==> src/rtl/tx_sched_pkg.sv <==
// -----------------------------------------------------------------------------
// tx_sched_pkg
//   Shared definitions for the TX byte scheduler: default byte and ALU widths,
//   the scheduler FSM state type and the enqueue sizing helper.
// -----------------------------------------------------------------------------
package tx_sched_pkg;

    localparam int DATA_WIDTH = 8;
    localparam int ALU_WIDTH  = 2 * DATA_WIDTH;

    typedef enum logic [1:0] {
        IDLE      = 2'd0,
        SEND      = 2'd1,
        WAIT_DONE = 2'd2
    } state_t;

    // FIFO entries an incoming item needs. An ALU result always wins the
    // write port, so a simultaneous register item is not counted here.
    function automatic logic [1:0] bytes_needed(input logic alu_v, input logic reg_v);
        if (alu_v) begin
            return 2'd2;
        end else if (reg_v) begin
            return 2'd1;
        end
        return 2'd0;
    endfunction

endpackage

==> src/rtl/tx_sched_fifo.sv <==
// -----------------------------------------------------------------------------
// tx_sched_fifo
//   Synchronous FIFO with a two-lane write port and a single read port.
//   Lane 0 is always written first, so i_wr_en is 2'b00, 2'b01 or 2'b11.
//   Ports:
//     clk, rst      clock, synchronous active-high reset
//     i_wr_en[1:0]  per-lane write enables (lane 0 lands at the write pointer)
//     i_wr_data     {lane1, lane0} write data
//     i_rd_en       pop the head entry (caller guarantees the FIFO is not empty)
//     o_rd_data     current head entry
//     o_count       number of stored entries
//     o_full        registered: fewer than 2 free entries
// -----------------------------------------------------------------------------
module tx_sched_fifo #(
    parameter int DW    = tx_sched_pkg::DATA_WIDTH,
    parameter int DEPTH = 8,
    localparam int PW   = $clog2(DEPTH),
    localparam int CW   = PW + 1
) (
    input  logic            clk,
    input  logic            rst,
    input  logic [1:0]      i_wr_en,
    input  logic [2*DW-1:0] i_wr_data,
    input  logic            i_rd_en,
    output logic [DW-1:0]   o_rd_data,
    output logic [CW-1:0]   o_count,
    output logic            o_full
);

    logic [DW-1:0] r_mem [DEPTH];
    logic [PW-1:0] r_wr_ptr;
    logic [PW-1:0] r_rd_ptr;
    logic [CW-1:0] r_count;
    logic          r_full;

    logic [1:0]    w_wr_num;
    logic [CW-1:0] w_count_next;
    logic [PW-1:0] w_lane_ptr [2];

    assign w_wr_num     = {1'b0, i_wr_en[0]} + {1'b0, i_wr_en[1]};
    assign w_count_next = r_count + CW'(w_wr_num) - CW'(i_rd_en);

    // Lane addresses wrap naturally because DEPTH is a power of two.
    genvar gi;
    generate
        for (gi = 0; gi < 2; gi++) begin : g_lane
            assign w_lane_ptr[gi] = r_wr_ptr + PW'(gi);
        end
    endgenerate

    // Storage carries no reset; only the pointers define what is valid.
    always_ff @(posedge clk) begin
        for (int i = 0; i < 2; i++) begin
            if (i_wr_en[i]) begin
                r_mem[w_lane_ptr[i]] <= i_wr_data[i*DW +: DW];
            end
        end
    end

    always_ff @(posedge clk) begin
        if (rst) begin
            r_wr_ptr <= '0;
            r_rd_ptr <= '0;
            r_count  <= '0;
            r_full   <= 1'b0;
        end else begin
            r_wr_ptr <= r_wr_ptr + PW'(w_wr_num);
            r_rd_ptr <= r_rd_ptr + PW'(i_rd_en);
            r_count  <= w_count_next;
            r_full   <= (w_count_next > CW'(DEPTH - 2));
        end
    end

    assign o_rd_data = r_mem[r_rd_ptr];
    assign o_count   = r_count;
    assign o_full    = r_full;

endmodule

==> src/rtl/tx_byte_scheduler.sv <==
// -----------------------------------------------------------------------------
// tx_byte_scheduler
//   Queues ALU results (split into two bytes, low byte first) and register
//   read bytes, then hands them one at a time to UART TX with a level
//   tx_valid / tx_busy acknowledge handshake and a per-byte timeout.
//   Ports:
//     clk, rst                   clock, synchronous active-high reset
//     alu_out, alu_valid         ALU result and its 1-cycle strobe
//     reg_rd_data, reg_rd_valid  register read byte and its 1-cycle strobe
//     tx_busy                    synchronized UART TX busy flag
//     tx_p_data, tx_valid        byte offered to TX, held while tx_valid=1
//     clk_div_en                 TX clock divider enable (1-cycle latency)
//     fifo_full                  fewer than 2 free FIFO entries
//     drop_err                   1-cycle pulse: an incoming item was discarded
//     timeout_err                sticky handshake-timeout flag
// -----------------------------------------------------------------------------
module tx_byte_scheduler #(
    parameter int DATA_WIDTH  = tx_sched_pkg::DATA_WIDTH,
    parameter int ALU_WIDTH   = tx_sched_pkg::ALU_WIDTH,
    parameter int FIFO_DEPTH  = 8,
    parameter int TIMEOUT_CYC = 255
) (
    input  logic                  clk,
    input  logic                  rst,
    input  logic [ALU_WIDTH-1:0]  alu_out,
    input  logic                  alu_valid,
    input  logic [DATA_WIDTH-1:0] reg_rd_data,
    input  logic                  reg_rd_valid,
    input  logic                  tx_busy,
    output logic [DATA_WIDTH-1:0] tx_p_data,
    output logic                  tx_valid,
    output logic                  clk_div_en,
    output logic                  fifo_full,
    output logic                  drop_err,
    output logic                  timeout_err
);

    import tx_sched_pkg::*;

    localparam int CW = $clog2(FIFO_DEPTH) + 1;
    localparam int TW = $clog2(TIMEOUT_CYC + 1);

    // Enqueue arbitration
    logic [1:0]              w_need;
    logic [CW-1:0]           w_free;
    logic [CW-1:0]           w_count;
    logic                    w_take;
    logic                    w_drop;
    logic [1:0]              w_wr_en;
    logic [2*DATA_WIDTH-1:0] w_wr_data;
    logic [DATA_WIDTH-1:0]   w_head;

    // FSM and handshake
    state_t                  r_state;
    state_t                  w_state_next;
    logic [TW-1:0]           r_timer;
    logic [TW-1:0]           w_timer_next;
    logic                    w_pop;
    logic                    w_load;
    logic                    w_timeout_set;
    logic                    w_tx_valid_next;

    logic [DATA_WIDTH-1:0]   r_tx_p_data;
    logic                    r_tx_valid;
    logic                    r_clk_div_en;
    logic                    r_drop_err;
    logic                    r_timeout_err;

    // Free space is taken before any same-cycle pop, so a pop never makes
    // room for an item arriving in the same cycle. Items are all-or-nothing.
    assign w_need    = bytes_needed(alu_valid, reg_rd_valid);
    assign w_free    = CW'(FIFO_DEPTH) - w_count;
    assign w_take    = (w_need != 2'd0) && (CW'(w_need) <= w_free);
    assign w_drop    = (alu_valid && reg_rd_valid) || ((w_need != 2'd0) && !w_take);
    assign w_wr_en   = !w_take ? 2'b00 : ((w_need == 2'd2) ? 2'b11 : 2'b01);
    assign w_wr_data = alu_valid ? alu_out : {{DATA_WIDTH{1'b0}}, reg_rd_data};

    tx_sched_fifo #(
        .DW    (DATA_WIDTH),
        .DEPTH (FIFO_DEPTH)
    ) u_fifo (
        .clk       (clk),
        .rst       (rst),
        .i_wr_en   (w_wr_en),
        .i_wr_data (w_wr_data),
        .i_rd_en   (w_pop),
        .o_rd_data (w_head),
        .o_count   (w_count),
        .o_full    (fifo_full)
    );

    always_ff @(posedge clk) begin
        if (rst) begin
            r_state <= IDLE;
            r_timer <= '0;
        end else begin
            r_state <= w_state_next;
            r_timer <= w_timer_next;
        end
    end

    always_comb begin
        w_state_next    = r_state;
        w_timer_next    = r_timer;
        w_pop           = 1'b0;
        w_load          = 1'b0;
        w_timeout_set   = 1'b0;
        w_tx_valid_next = r_tx_valid;
        unique case (r_state)
            IDLE: begin
                w_timer_next = '0;
                // A busy flag still high from an earlier byte must not
                // acknowledge the next one, so wait for it to fall first.
                if ((w_count != '0) && !tx_busy) begin
                    w_state_next    = SEND;
                    w_load          = 1'b1;
                    w_tx_valid_next = 1'b1;
                end
            end
            SEND: begin
                if (tx_busy) begin
                    w_pop           = 1'b1;
                    w_tx_valid_next = 1'b0;
                    w_timer_next    = '0;
                    w_state_next    = WAIT_DONE;
                end else if (r_timer == TW'(TIMEOUT_CYC - 1)) begin
                    // The timed-out byte is discarded, not retried.
                    w_pop           = 1'b1;
                    w_tx_valid_next = 1'b0;
                    w_timer_next    = '0;
                    w_timeout_set   = 1'b1;
                    w_state_next    = IDLE;
                end else begin
                    w_timer_next = r_timer + TW'(1);
                end
            end
            WAIT_DONE: begin
                if (!tx_busy) begin
                    w_state_next = IDLE;
                end
            end
            default: begin
                w_state_next    = IDLE;
                w_tx_valid_next = 1'b0;
                w_timer_next    = '0;
            end
        endcase
    end

    always_ff @(posedge clk) begin
        if (rst) begin
            r_tx_p_data   <= '0;
            r_tx_valid    <= 1'b0;
            r_clk_div_en  <= 1'b0;
            r_drop_err    <= 1'b0;
            r_timeout_err <= 1'b0;
        end else begin
            if (w_load) begin
                r_tx_p_data <= w_head;
            end
            r_tx_valid   <= w_tx_valid_next;
            r_clk_div_en <= (r_state != IDLE) || (w_count != '0);
            r_drop_err   <= w_drop;
            if (w_timeout_set) begin
                r_timeout_err <= 1'b1;
            end
        end
    end

    assign tx_p_data   = r_tx_p_data;
    assign tx_valid    = r_tx_valid;
    assign clk_div_en  = r_clk_div_en;
    assign drop_err    = r_drop_err;
    assign timeout_err = r_timeout_err;

endmodule

==> config.mk <==
export PLATFORM = asap7
export DESIGN_NAME = tx_byte_scheduler
export DESIGN_NICKNAME = d
export VERILOG_FILES = /design/src/rtl/tx_sched_pkg.sv /design/src/rtl/tx_sched_fifo.sv /design/src/rtl/tx_byte_scheduler.sv
export SDC_FILE = /design/constraint.sdc
export NUM_CORES = 1
export LEC_CHECK = 0
export ABC_AREA = 1
export BUFFER_PORTS_ARGS = -buffer_cell BUFx2_ASAP7_75t_R
export CORE_ASPECT_RATIO = 0.6
export CORE_MARGIN = 2.5
export CORE_UTILIZATION = 65
export CORNER = TC
export DETAILED_ROUTE_END_ITERATION = 10
export PLACE_DENSITY = 0.86
export REMOVE_ABC_BUFFERS = 1
export SYNTH_ARGS = -nofsm -noshare
export SYNTH_HDL_FRONTEND = slang
export SYNTH_HIERARCHICAL = 1
export SYNTH_MINIMUM_KEEP_SIZE = 0
export SYNTH_SLANG_ARGS = --single-unit
export TNS_END_PERCENT = 50
==> constraint.sdc <==
# times in ps, capacitances in fF
create_clock -name clk -period 840 [get_ports clk]
set_input_delay 126 -clock clk [delete_from_list [all_inputs] [get_ports clk]]
set_output_delay 126 -clock clk [all_outputs]
set_load 2 [all_outputs]
==> asap7_excerpts/config.mk <==
# From asap7/config.mk (excerpt)
# A value set with ?= is a default, which the design's own settings replace.
export DONT_USE_CELLS          = *x1p*_ASAP7* *xp*_ASAP7*
export DONT_USE_CELLS          += SDF* ICG*
export MIN_ROUTING_LAYER       ?= M2
export MIN_CLK_ROUTING_LAYER   ?= M4
export MAX_ROUTING_LAYER       ?= M7
==> asap7_excerpts/tech.lef <==
# From asap7/lef/asap7_tech_1x_201209.lef (excerpt)
LAYER M2
  TYPE ROUTING ;
  DIRECTION HORIZONTAL ;
  WIDTH 0.018 ;
  PITCH 0.045 0.036 ;
END M2
LAYER M3
  TYPE ROUTING ;
  DIRECTION VERTICAL ;
  PITCH 0.036 ;
  WIDTH 0.018 ;
END M3
LAYER M4
  TYPE ROUTING ;
  DIRECTION HORIZONTAL ;
  PITCH 0.048 ;
  WIDTH 0.024 ;
END M4
LAYER M5
  TYPE ROUTING ;
  DIRECTION VERTICAL ;
  PITCH 0.048 ;
  WIDTH 0.024 ;
END M5
LAYER M6
  TYPE ROUTING ;
  DIRECTION HORIZONTAL ;
  PITCH 0.064 ;
  WIDTH 0.032 ;
END M6
LAYER M7
  TYPE ROUTING ;
  DIRECTION VERTICAL ;
  PITCH 0.064 ;
  WIDTH 0.032 ;
  TYPE ROUTING ;
  DIRECTION VERTICAL ;
END M7
# From asap7/lef/asap7sc7p5t_28_R_1x_220121a.lef (excerpt)
SITE asap7sc7p5t
  CLASS CORE ;
  SIZE 0.054 BY 0.270 ;
END asap7sc7p5t
==> asap7_excerpts/setRC.tcl <==
# From asap7/setRC.tcl (excerpt)
# Resistance in kohm and capacitance in fF, per um of wire. Final timing uses extracted values instead.
set_layer_rc -layer M2 -resistance 4.62311E-02 -capacitance 1.84542E-01
set_layer_rc -layer M3 -resistance 3.63251E-02 -capacitance 1.53955E-01
set_layer_rc -layer M4 -resistance 2.03083E-02 -capacitance 1.89434E-01
set_layer_rc -layer M5 -resistance 1.93005E-02 -capacitance 1.71593E-01
set_layer_rc -layer M6 -resistance 1.18619E-02 -capacitance 1.76146E-01
set_layer_rc -layer M7 -resistance 1.25311E-02 -capacitance 1.47030E-01
set_wire_rc -signal -resistance 3.23151E-02 -capacitance 1.73323E-01
set_wire_rc -clock -resistance 5.13971E-02 -capacitance 1.44549E-01
==> asap7_excerpts/cells.lib <==
/* Excerpt of the cell library that the flow read, with its values unchanged. It holds, for a
   selection of cell families, the type with the most total area after synthesis (run 1). Some cells
   of the worst setup path after layout (run 1) are included. Some of that path's arcs have their
   delay table, in full. Of an arc's conditions, only those that set its delay on the path are kept.
   Further tables are examples, with their first few index points only. All files have the units and
   conditions of the first. Everything else is left out. */
/* asap7/lib/NLDM/asap7sc7p5t_AO_RVT_TT_nldm_211120.lib.gz */
library (asap7sc7p5t_AO_RVT_TT_nldm_211120) {
  delay_model : table_lookup;
  capacitive_load_unit (1,ff);
  leakage_power_unit : "1pW";
  time_unit : "1ps";
  voltage_unit : "1V";
  nom_temperature : 25;
  nom_voltage : 0.7;
  operating_conditions (PVT_0P7V_25C) {
    process : 1;
    temperature : 25;
    voltage : 0.7;
  }
  cell (AO21x1_ASAP7_75t_R) {
    area : 0.08748;
    leakage_power () {
      value : 121.333;
    }
    pin (Y) {
      direction : output;
      function : "(A1 * A2) + (B)";
    }
    pin (A1) {
      direction : input;
      capacitance : 0.556025;
    }
    pin (A2) {
      direction : input;
      capacitance : 0.57002;
    }
    pin (B) {
      direction : input;
      capacitance : 0.570737;
    }
  }
}
/* asap7/lib/NLDM/asap7sc7p5t_INVBUF_RVT_TT_nldm_220122.lib.gz */
library (asap7sc7p5t_INVBUF_RVT_TT_nldm_211120) {
  lu_table_template (delay_template_7x7_x1) {
    variable_1 : input_net_transition;
    variable_2 : total_output_net_capacitance;
  }
  cell (INVx1_ASAP7_75t_R) {
    area : 0.04374;
    pin (Y) {
      direction : output;
      function : "!A";
      timing () {
        related_pin : "A";
        timing_sense : negative_unate;
        timing_type : combinational;
        cell_rise (delay_template_7x7_x1) {
          index_1 ("5, 10, 20, 40, 80, 160, 320");
          index_2 ("0.72, 1.44, 2.88, 5.76, 11.52, 23.04, 46.08");
          values ( \
            "6.90715, 9.84125, 15.5755, 26.9756, 49.6911, 95.0852, 185.841", \
            "8.69936, 11.6159, 17.3129, 28.738, 51.4415, 96.774, 187.526", \
            "11.5932, 15.2686, 21.1646, 32.4575, 55.0418, 100.506, 191.151", \
            "15.6899, 20.6986, 28.2361, 39.9619, 62.513, 107.798, 198.791", \
            "21.0838, 28.1233, 38.7407, 54.3196, 77.9532, 123.03, 213.516", \
            "28.5652, 38.3047, 53.061, 74.7708, 106.1, 154.007, 243.749", \
            "38.8422, 52.0426, 72.259, 102.852, 146.785, 210.057, 305.864" \
          );
        }
      }
    }
    pin (A) {
      direction : input;
      capacitance : 0.619928;
    }
  }
}
/* asap7/lib/NLDM/asap7sc7p5t_OA_RVT_TT_nldm_211120.lib.gz */
library (asap7sc7p5t_OA_RVT_TT_nldm_211120) {
  lu_table_template (delay_template_7x7_x1) {
    variable_1 : input_net_transition;
    variable_2 : total_output_net_capacitance;
  }
  power_lut_template (power_template_7x7_x1) {
    variable_1 : input_transition_time;
    variable_2 : total_output_net_capacitance;
  }
  cell (OAI21x1_ASAP7_75t_R) {
    area : 0.11664;
    pin (Y) {
      direction : output;
      function : "(!A1 * !A2) + (!B)";
      timing () {
        related_pin : "B";
        timing_sense : negative_unate;
        timing_type : combinational;
        when : "(!A1 * A2)";
        cell_fall (delay_template_7x7_x1) {
          index_1 ("5, 10, 20, 40, 80, 160, 320");
          index_2 ("0.72, 1.44, 2.88, 5.76, 11.52, 23.04, 46.08");
          values ( \
            "8.22744, 10.3949, 14.5718, 22.8155, 39.2879, 71.8663, 137.19", \
            "9.81541, 11.8825, 16.1018, 24.424, 40.7615, 73.4679, 138.733", \
            "12.418, 15.0063, 19.373, 27.5656, 44.0847, 76.5652, 142.019", \
            "15.9785, 19.4435, 25.0625, 34.3845, 50.7779, 83.1818, 148.368", \
            "20.6534, 25.3402, 32.9824, 45.1841, 64.108, 96.8758, 162.109", \
            "26.772, 32.9743, 43.1117, 59.5788, 85.2036, 123.983, 189.428", \
            "34.6669, 42.8067, 56.4126, 78.2367, 112.787, 164.733, 242.815" \
          );
        }
      }
    }
    pin (A1) {
      direction : input;
      capacitance : 1.1124;
    }
    pin (A2) {
      direction : input;
      capacitance : 0.952497;
    }
    pin (B) {
      direction : input;
      capacitance : 1.25069;
    }
  }
  cell (OAI22x1_ASAP7_75t_R) {
    area : 0.1458;
    leakage_power () {
      value : 175.944;
    }
    pin (Y) {
      direction : output;
      function : "(!A1 * !A2) + (!B1 * !B2)";
      internal_power () {
        related_pin : "B2";
        when : "(!A1 * A2 * !B1)";
        rise_power (power_template_7x7_x1) {
          index_1 ("5, 10");
          index_2 ("0.72, 1.44, 2.88");
          values ( \
            "0.38288, 0.383716, 0.385269", \
            "0.376819, 0.376965, 0.381142" \
          );
        }
      }
    }
    pin (A1) {
      direction : input;
      capacitance : 1.07027;
    }
    pin (A2) {
      direction : input;
      capacitance : 1.2082;
    }
    pin (B1) {
      direction : input;
      capacitance : 0.978748;
    }
    pin (B2) {
      direction : input;
      capacitance : 1.12179;
    }
  }
}
/* asap7/lib/NLDM/asap7sc7p5t_SEQ_RVT_TT_nldm_220123.lib */
library (asap7sc7p5t_SEQ_RVT_TT_nldm_220123) {
  power_lut_template (passive_power_template_7x1) {
    variable_1 : input_transition_time;
  }
  cell (DFFHQNx1_ASAP7_75t_R) {
    area : 0.2916;
    leakage_power () {
      value : 229.737;
    }
    pin (QN) {
      direction : output;
      function : "IQN";
    }
    pin (CLK) {
      direction : input;
      capacitance : 0.474736;
      internal_power () {
        when : "(!D * !QN)";
        fall_power (passive_power_template_7x1) {
          index_1 ("5, 10, 20");
          values ( \
            "0.573837, 0.570405, 0.564506" \
          );
        }
      }
    }
    pin (D) {
      direction : input;
      capacitance : 0.558822;
    }
    ff (IQN,IQNN) {
      clocked_on : "CLK";
      next_state : "!D";
    }
  }
}
/* asap7/lib/NLDM/asap7sc7p5t_SIMPLE_RVT_TT_nldm_211120.lib.gz */
library (asap7sc7p5t_SIMPLE_RVT_TT_nldm_211120) {
  lu_table_template (delay_template_7x7_x1) {
    variable_1 : input_net_transition;
    variable_2 : total_output_net_capacitance;
  }
  cell (OR4x1_ASAP7_75t_R) {
    area : 0.10206;
    pin (Y) {
      direction : output;
      function : "(A) + (B) + (C) + (D)";
      timing () {
        related_pin : "C";
        timing_sense : positive_unate;
        timing_type : combinational;
        cell_rise (delay_template_7x7_x1) {
          index_1 ("5, 10, 20, 40, 80, 160, 320");
          index_2 ("0.72, 1.44, 2.88, 5.76, 11.52, 23.04, 46.08");
          values ( \
            "14.4746, 17.5798, 23.4558, 34.9331, 57.7094, 103.133, 193.907", \
            "16.2213, 19.3257, 25.2006, 36.6809, 59.4582, 104.887, 195.666", \
            "19.4205, 22.5194, 28.3982, 39.8909, 62.6839, 108.118, 198.9", \
            "23.9628, 27.1177, 33.0169, 44.5532, 67.3715, 112.813, 203.603", \
            "30.0533, 33.1602, 39.1645, 50.7206, 73.5779, 119.081, 209.798", \
            "37.7077, 41.067, 47.0109, 58.4766, 81.3363, 127.038, 217.948", \
            "46.7614, 50.496, 56.6589, 68.1111, 90.9293, 136.541, 227.383" \
          );
        }
      }
    }
    pin (A) {
      direction : input;
      capacitance : 0.596175;
    }
    pin (B) {
      direction : input;
      capacitance : 0.551855;
    }
    pin (C) {
      direction : input;
      capacitance : 0.547777;
    }
    pin (D) {
      direction : input;
      capacitance : 0.567232;
    }
  }
}
Use of the excerpt's cells after synthesis (run 1)
instances and area
  cell type                      number  total area (µm²)
  DFFHQNx1                       97      28.285
  OAI22x1                        56      8.165
  AO21x1                         92      8.048
  OAI21x1                        19      2.216
  INVx1                          50      2.187
  OR4x1                          11      1.123
  types not in the excerpt (29)  348     35.531
  total                          673     85.555

Slew, load and delay along the final worst setup path (run 1)
Loads are pin plus wire capacitance. Wire resistance can move a delay away from a plain table lookup.

launch
  path type = input-to-reg
  input arrival = 126.0 ps

arcs
  cell type  pins     edges         wire delay to the input (ps)  input slew (ps)  output load (fF)  cell delay (ps)  output arrival (ps)
  BUFx2      A -> Y   rise -> rise  0.1                           0.2              13.46             39.3             165.4
  OR2x2      A -> Y   rise -> rise  0.9                           66.1             2.01              36.5             202.8
  OAI21x1    B -> Y   rise -> fall  0.2                           15.0             0.86              11.6             214.5
  OR4x1      A -> Y   fall -> fall  0.1                           14.7             2.52              42.5             257.1
  AND2x2     B -> Y   fall -> fall  0.3                           27.1             11.12             43.1             300.5
  INVx1      A -> Y   fall -> rise  2.4                           45.9             3.46              32.2             335.0
  OR4x1      C -> Y   rise -> rise  0.1                           40.5             17.11             86.7             421.9
  NAND2x2    B -> Y   rise -> fall  5.0                           163.7            10.03             51.9             478.8
  OAI22x1    B2 -> Y  fall -> rise  0.8                           71.6             1.08              29.9             509.5

end of the path
  arrival time = 509.6 ps
  data required time = 889.1 ps
  path slack = 379.5 ps

==> results of run 1 <==
## power by group
part           total [mW]  switching (mW)  internal [mW]
Combinational       0.326           0.173          0.153
Sequential          0.295          0.0467          0.248
Clock              0.0902          0.0473         0.0429
Total               0.711           0.267          0.444
## stage by stage
stage                     setup slack, ps  utilization (%)
after floorplan                       384                -
after global routing                  366             69.1
final                                 379             69.1
after CTS                             382             69.1
after detailed placement              307             67.5
after global placement                320             67.5
## Yosys cell counts (all sizes together)
library cell | n | area share [%]
AO221 | 8 | 1.4
NOR2 | 103 | 12
NOR3 | 1 | 0.19
OR2 | 1 | 0.10
FA | 2 | 0.48
BUF | 50 | 5.3
OA21 | 63 | 7.5
AND2 | 35 | 3.9
OAI21 | 19 | 2.6
XOR2 | 7 | 1.3
OAI22 | 56 | 9.5
AND4 | 3 | 0.36
AOI21 | 12 | 1.6
INV | 58 | 3.2
OR4 | 11 | 1.3
DFFHQN | 97 | 33
OR3 | 6 | 0.61
AND3 | 6 | 0.61
NAND3 | 2 | 0.53
OA211 | 1 | 0.14
AO21 | 92 | 9.4
NAND2 | 37 | 4.7
XNOR2 | 3 | 0.56
## area by class of cell
cell class	instances	area [um2]	area share, %
multi-input combinational	468	50.0	56.8
sequential	97	28.3	32.1
timing repair buffer	42	3.08	3.50
inverter	58	2.77	3.15
clock buffer	14	1.87	2.12
tap	64	1.87	2.12
clock inverter	2	0.175	0.199
## state kept, by name (all words and copies together) (netlist names)
signal,count
drop_err,1
u_fifo/o_count,4
u_fifo/r_mem,64
clk_div_en,1
r_timer,8
r_state,2
tx_p_data,8
timeout_err,1
u_fifo/o_full,1
u_fifo/r_wr_ptr,3
u_fifo/r_rd_ptr,3
tx_valid,1
## logic make-up after synthesis
kind of cell | share of synthesized area (%)
XOR/XNOR | 1.89
flip-flops | 33.1
buffers and inverters | 8.52
AO/OA/AOI/OAI | 32.2
adder cells (fa/ha/maj) | 0.477
AND/OR/NAND/NOR | 23.9
## metal layers
layer  vias to the layer above  routed length, um  track usage, %
M1                        2281                  -               -
M2                        3186                702            20.3
M3                         445                783            13.6
M4                          39                317            4.14
M5                           0                 29            1.40
M6                           0                  0               0
M7                           -                  0               0
## layout by cell type, fill, tap and decap left out, drive strengths merged
cell type,n
BUF,56
NAND3,2
AND2,35
OAI21,19
AO21,92
AND3,6
DFFHQN,97
NAND2,37
OR2,1
AOI21,12
AND4,3
OR3,6
OA211,1
XNOR2,3
XOR2,7
INV,60
OR4,11
OA21,63
AO221,8
OAI22,56
NOR3,1
NOR2,103
FA,2
## worst paths after layout
kind / slack (ps) / cells past startpoint / from / end
min: 52 / 1 / u_fifo/r_mem[5][5]$_DFFE_PP_ / u_fifo/r_mem[5][5]$_DFFE_PP_
max: 379 / 9 / alu_valid / u_fifo/r_mem[3][1]$_DFFE_PP_
max reg2reg: 381 / 9 / u_fifo/o_count[1]$_SDFF_PP0_ / u_fifo/r_mem[3][1]$_DFFE_PP_
min reg2reg: 52 / 1 / u_fifo/r_mem[5][5]$_DFFE_PP_ / u_fifo/r_mem[5][5]$_DFFE_PP_
## critical path: stages
cell,delay (ps)
BUFx2,39
OR2x2,37
OAI21x1,12
OR4x1,43
AND2x2,43
INVx1,32
OR4x1,87
NAND2x2,52
OAI22x1,30
==> metrics, run 1 <==
# IOs=42; max-capacitance violation count=0; status=finished, final reports clean; dpl cells=729; worst slew pin tran=258 ps; core area=127 um2; clock transition at the registers of the reported paths=28 ps; die area=275 um2; Slew Viols, Final=0; Setup CP Type=input pin to register; TritonRoute pass-1 iters=4; Die Span Y=13.9 um; DR vias=5951; final period utilization=54.8%; post-DP HPWL=1.34 mm; antenna cells=0; DR iter-0 viols=213; pwr dens=8080 nW/um2; pin count of the biggest net entering global routing=35; Setup crit start kind=input pin; share of cells above drive strength 1=30.1%; final WL=1.83 mm; Avg Cell Area, Syn=0.127 um2; WP data arrival=510 ps; setup_tns=0 ps; worst-case vdd ir drop=0.00217 V; CTS tree=done; GRT Util Overall=8.04%; # DRC=0; die width=19.8 um; Routed WL per cell=2.46 um; Rel. slew slack=19.5%; Critical Path Fanout Max=22; final setup vio count=0; flop and latch count out of synthesis=97; PostCTS Resize Cnt=0; P_leak=75.1 nW; Filler cells=654; fin cells=745; FP Rows=32; global-route wire length before repair=2.84 mm; CP Data Required Time=889 ps; Netlist cell types=35; gr ovfl total=0; Initial Utilization=67.2%; Crit. End Element=register; GPL Wtd Cong=0.568; final-stage net count=707; Worst Hold Class=register to register; CTS buffer count=9; clock sink count=97; worst hold slack=51.9 ps; Root Buffer=BUFx4; Area after DPL=86.0 um2; final hold vios=0; sequential-to-total area share from yosys stat=33.1%; Worst Skew=5.01 ps; Final Cell Area=88.0 um2; port buffer count=41; Max Buffers Root-to-Sink=2; postcts setup bufs=0; max frequency=2170 MHz; vias in the first global route=5327; Syn Inst Count=673; via-per-instance ratio=7.99; worst skew pair latency=67 ps; H-Tree Depth=3; synth warn=33; unrepaired setup endpoints after global routing=no; PnR Total Power=0.711 mW; DRT antenna net count=0; Final min period=461 ps; Synth Cell Area=85.6 um2; Post-CTS Hold Buffers=0; Synth-to-Final Area Change=2.88%
Power figures use the tool's default switching activity.
==> run 2, diff against run 1 <==
Settings changed: CORE_UTILIZATION 65 to 61, PLACE_DENSITY 0.86 to 0.82.
Clock period 840 ps to 480 ps, I/O delays scaled along.
==> run 2 against run 1 <==
Compared with the run above: first-iteration DRC count down 54%; hold slack worse by 27 ps; combinational power up 79%; wire length up 3.8%; global-route usage down 0.11 points; largest power group unchanged; highest routed layer is now M6.
==> metrics, run 2 (synthesis results as in run 1) <==
Worst Hold Class=input pin to register; final period utilization=95.7%; gr ovfl total=0; # IOs=42; CTS tree=done; Die Span Y=14.2 um; antenna cells=0; Max Buffers Root-to-Sink=2; most common cell after layout, fill and taps aside=DFFHQNx1; core area=136 um2; final WL=1.90 mm; FP Rows=33; CTS buffer count=9; H-Tree Depth=3; Final min period=460 ps; dpl cells=742; WP data arrival=513 ps; share of cells above drive strength 1=31.1%; Post-CTS Hold Buffers=0; DR iter-0 viols=98; unrepaired setup endpoints after global routing=no; PnR Total Power=1.28 mW; worst slew pin tran=162 ps; fin cells=757; vias in the first global route=5465; max-capacitance violation count=0; PostCTS Resize Cnt=0; pwr dens=14300 nW/um2; postcts setup bufs=0; setup_tns=0 ps; # DRC=0; Reg area=28.3 um2; worst skew pair latency=66 ps; pre-CTS WS=24.1 ps; final-stage net count=718; pin count of the biggest net entering global routing=33; Worst Skew=4.38 ps; DR vias=6087; Setup CP Type=register to register; die width=20.3 um; Root Buffer=BUFx4; post-DP HPWL=1.40 mm; final core utilization=66.1%; number of flip-flops in the largest register=64; final setup vio count=0; Setup crit start kind=register; Multi-input gate area=50.0 um2; Final Cell Area=89.6 um2; TritonRoute pass-1 iters=4; Initial Utilization=63.1%; Filler cells=643; Slew Viols, Final=0; GPL Wtd Cong=0.570; via-per-instance ratio=8.04; Area after DPL=87.1 um2; Critical Path Fanout Max=9; final hold vios=0; DRT antenna net count=0; Synth-to-Final Area Change=4.77%; Routed WL per cell=2.51 um; final worst setup slack=20.5 ps; max frequency=2180 MHz; P_leak=78.4 nW; CP Data Required Time=533 ps; status=finished, final reports clean; most frequent cells in the layout=97 x DFFHQNx1, 92 x AO21x1, 87 x NOR2x1, 63 x OA21x2, 56 x OAI22x1; clock sink count=97; die area=288 um2; worst-case vdd ir drop=0.00397 V; clock transition at the registers of the reported paths=28 ps; Crit. End Element=register; worst hold slack=25.2 ps; global-route wire length before repair=2.90 mm; Rel. slew slack=49.4%; port buffer count=41; GRT Util Overall=7.93%
==> run 2: final cells by class <==
class                   instances  share of cell area, %
inverters                      58                   3.09
well taps                      66                   2.15
flip-flops and latches         97                   31.6
repair buffers                 53                   4.57
multi-input cells             468                   55.8
clock inverters                 1                 0.0813
clock buffers                  14                   2.80
==> run 2: path summary, 6_finish.rpt <==
kind	to	slack [ps]	cells past startpoint	start
setup / recovery	u_fifo/o_full$_SDFF_PP0_	20	14	u_fifo/o_count[1]$_SDFF_PP0_
hold reg to reg	u_fifo/r_mem[5][1]$_DFFE_PP_	52	1	u_fifo/r_mem[5][1]$_DFFE_PP_
hold / removal	drop_err$_SDFF_PP0_	25	3	reg_rd_valid
setup reg to reg	u_fifo/o_full$_SDFF_PP0_	20	14	u_fifo/o_count[1]$_SDFF_PP0_
==> run 2: layer usage <==
layer  routed length (um)  vias up  track usage (%)
M1                      -     2301                -
M2                    733     3269             19.6
M3                    827      478             14.2
M4                    309       35             3.58
M5                     28        4             1.30
M6                      1        0                0
M7                      0        -                0
==> run 2: power by group <==
part           internal [mW]  switching [mW]
clock network          0.107          0.0825
logic                  0.270           0.312
registers              0.434          0.0782
==> run 2: critical path, cell delays in order (launching register included) <==
cell	delay [ps]
DFFHQNx1	60
INVx1	32
NOR2x2	26
AND2x2	26
OR4x1	45
AND2x2	42
XOR2x2	45
NOR2x1	14
OAI21x1	24
INVx1	18
FAx1	29
XNOR2x2	46
NOR2x1	13
NAND2x1	13
OAI21x1	10
==> run 3, diff against run 2 <==
Settings changed: PLACE_DENSITY 0.82 to 0.88.
==> run 3 against run 2 <==
Compared with the run above: combinational power fell by 0.7%; maximum frequency up 1.1%; hold slack improved by 0.88 ps; wire length is 1.0% lower; sequential share of layout area increased by 0.20 points; critical path depth stayed put; largest power group unchanged; non-clock buffer count unchanged; die area stayed put.
==> metrics, run 3 (synthesis results as in run 1) <==
port buffer count=41; post-DP HPWL=1.39 mm; Switching Fraction=37.8%; setup_tns=0 ps; final period utilization=94.7%; DRT antenna net count=0; final hold vios=0; CTS buffer count=9; WP data arrival=508 ps; most frequent cells in the layout=97 x DFFHQNx1, 92 x AO21x1, 87 x NOR2x1, 63 x OA21x2, 56 x OAI22x1; postcts setup bufs=0; worst slew pin tran=158 ps; antenna cells=0; Setup crit start kind=register; Post-CTS Hold Buffers=0; Area after DPL=87.0 um2; Worst Hold Class=input pin to register; final setup vio count=0; Clk pwr share=12.8%; TritonRoute pass-1 iters=4; DR vias=6141; fin cells=758; share of cells above drive strength 1=31.2%; core area=136 um2; Setup CP Type=register to register; Die Span Y=14.2 um; GPL Wtd Cong=0.576; Initial Utilization=63.1%; CTS tree=done; Max Buffers Root-to-Sink=2; pin count of the biggest net entering global routing=33; die area=288 um2; # IOs=42; most common cell after layout, fill and taps aside=DFFHQNx1; Top Usage Layer GRT=M2; Filler cells=674; pwr dens=14100 nW/um2; Final Cell Area=89.1 um2; vias in the first global route=5443; max-capacitance violation count=0; # DRC=0; Rel. slew slack=50.6%; Crit. End Element=register; Comb pwr share=46.0%; Root Buffer=BUFx4; H-Tree Depth=3; via-per-instance ratio=8.10; dpl cells=742; cell internal pwr=0.782 mW; CP Data Required Time=533 ps; DR iter-0 viols=178; Slew Viols, Final=0; M2 Track Usage GR=19.5%; Routed WL per cell=2.48 um; GRT Util Overall=7.80%; PostCTS Resize Cnt=0; gr ovfl total=0; clock sink count=97; final-stage net count=718; M4 global-route usage=4.52%; switching power=0.476 mW; part of the power in registers=41.2%; worst-case vdd ir drop=0.00442 V; unrepaired setup endpoints after global routing=no; status=finished, final reports clean; die width=20.3 um; worst skew pair latency=67 ps; Synth-to-Final Area Change=4.12%; number of flip-flops in the largest register=64; Critical Path Fanout Max=9; R2R Setup Slk=25 ps; final WL=1.88 mm; clock transition at the registers of the reported paths=28 ps; Worst Skew=4.51 ps; M3 global-route usage=12.9%; max frequency=2200 MHz; P_leak=77.2 nW; PnR Total Power=1.26 mW; Final min period=455 ps; global-route wire length before repair=2.88 mm; FP Rows=33
==> run 3: power groups by stage <==
| stage | combinational [mW] | sequential (mW) | clock (mW) |
|---|---|---|---|
| floorplan | 0.499 | 0.515 | 0 |
| global placement | 0.561 | 0.525 | 0 |
| detailed placement | 0.573 | 0.527 | 0 |
| CTS | 0.575 | 0.516 | 0.160 |
| global route | 0.601 | 0.523 | 0.168 |
| finish | 0.578 | 0.518 | 0.161 |
==> run 3: worst paths after layout <==
path	endpoint	cells past startpoint	start
max reg2reg	u_fifo/o_full$_SDFF_PP0_	14	u_fifo/o_count[1]$_SDFF_PP0_
min reg2reg	u_fifo/r_mem[2][1]$_DFFE_PP_	1	u_fifo/r_mem[2][1]$_DFFE_PP_
max	u_fifo/o_full$_SDFF_PP0_	14	u_fifo/o_count[1]$_SDFF_PP0_
min	drop_err$_SDFF_PP0_	3	reg_rd_valid
==> run 3: layout make-up <==
cell class | instances | area (um2) | share of cell area [%]
flip-flops and latches | 97 | 28.3 | 31.8
repair buffers | 53 | 4.04 | 4.53
multi-input cells | 468 | 50.0 | 56.1
inverters | 58 | 2.77 | 3.11
well taps | 66 | 1.92 | 2.16
clock buffers | 14 | 1.91 | 2.14
clock inverters | 2 | 0.175 | 0.196
==> run 3: routing by layer <==
| layer | share of wire, % | routed length [um] | up-vias |
|---|---|---|---|
| M3 | 42 | 793 | 540 |
| M5 | 1.8 | 34 | 2 |
| M4 | 19 | 355 | 45 |
| M7 | 0 | 0 | - |
| M1 | - | - | 2303 |
| M2 | 37 | 699 | 3251 |
| M6 | 0 | 0 | 0 |
==> run 3: critical path: stages (launching register included) <==
cell and delay, ps:
DFFHQNx1 61, INVx1 32, NOR2x2 25, AND2x2 26
OR4x1 46, AND2x2 41, XOR2x2 43, NOR2x1 14
OAI21x1 24, INVx1 19, FAx1 30, XNOR2x2 46
NOR2x1 13, NAND2x1 12, OAI21x1 9
==> run 3: through the flow <==
stage	utilization (%)	setup slack, ps	hold slack (ps)
6_report	65.7	25.5	26.0
5_1_grt	65.7	10.8	23.1
4_1_cts	65.7	26.6	25.4
3_5_place_dp	64.1	29.1	51.6
3_3_place_gp	64.1	42.5	51.6
2_1_floorplan	-	48.3	50.4
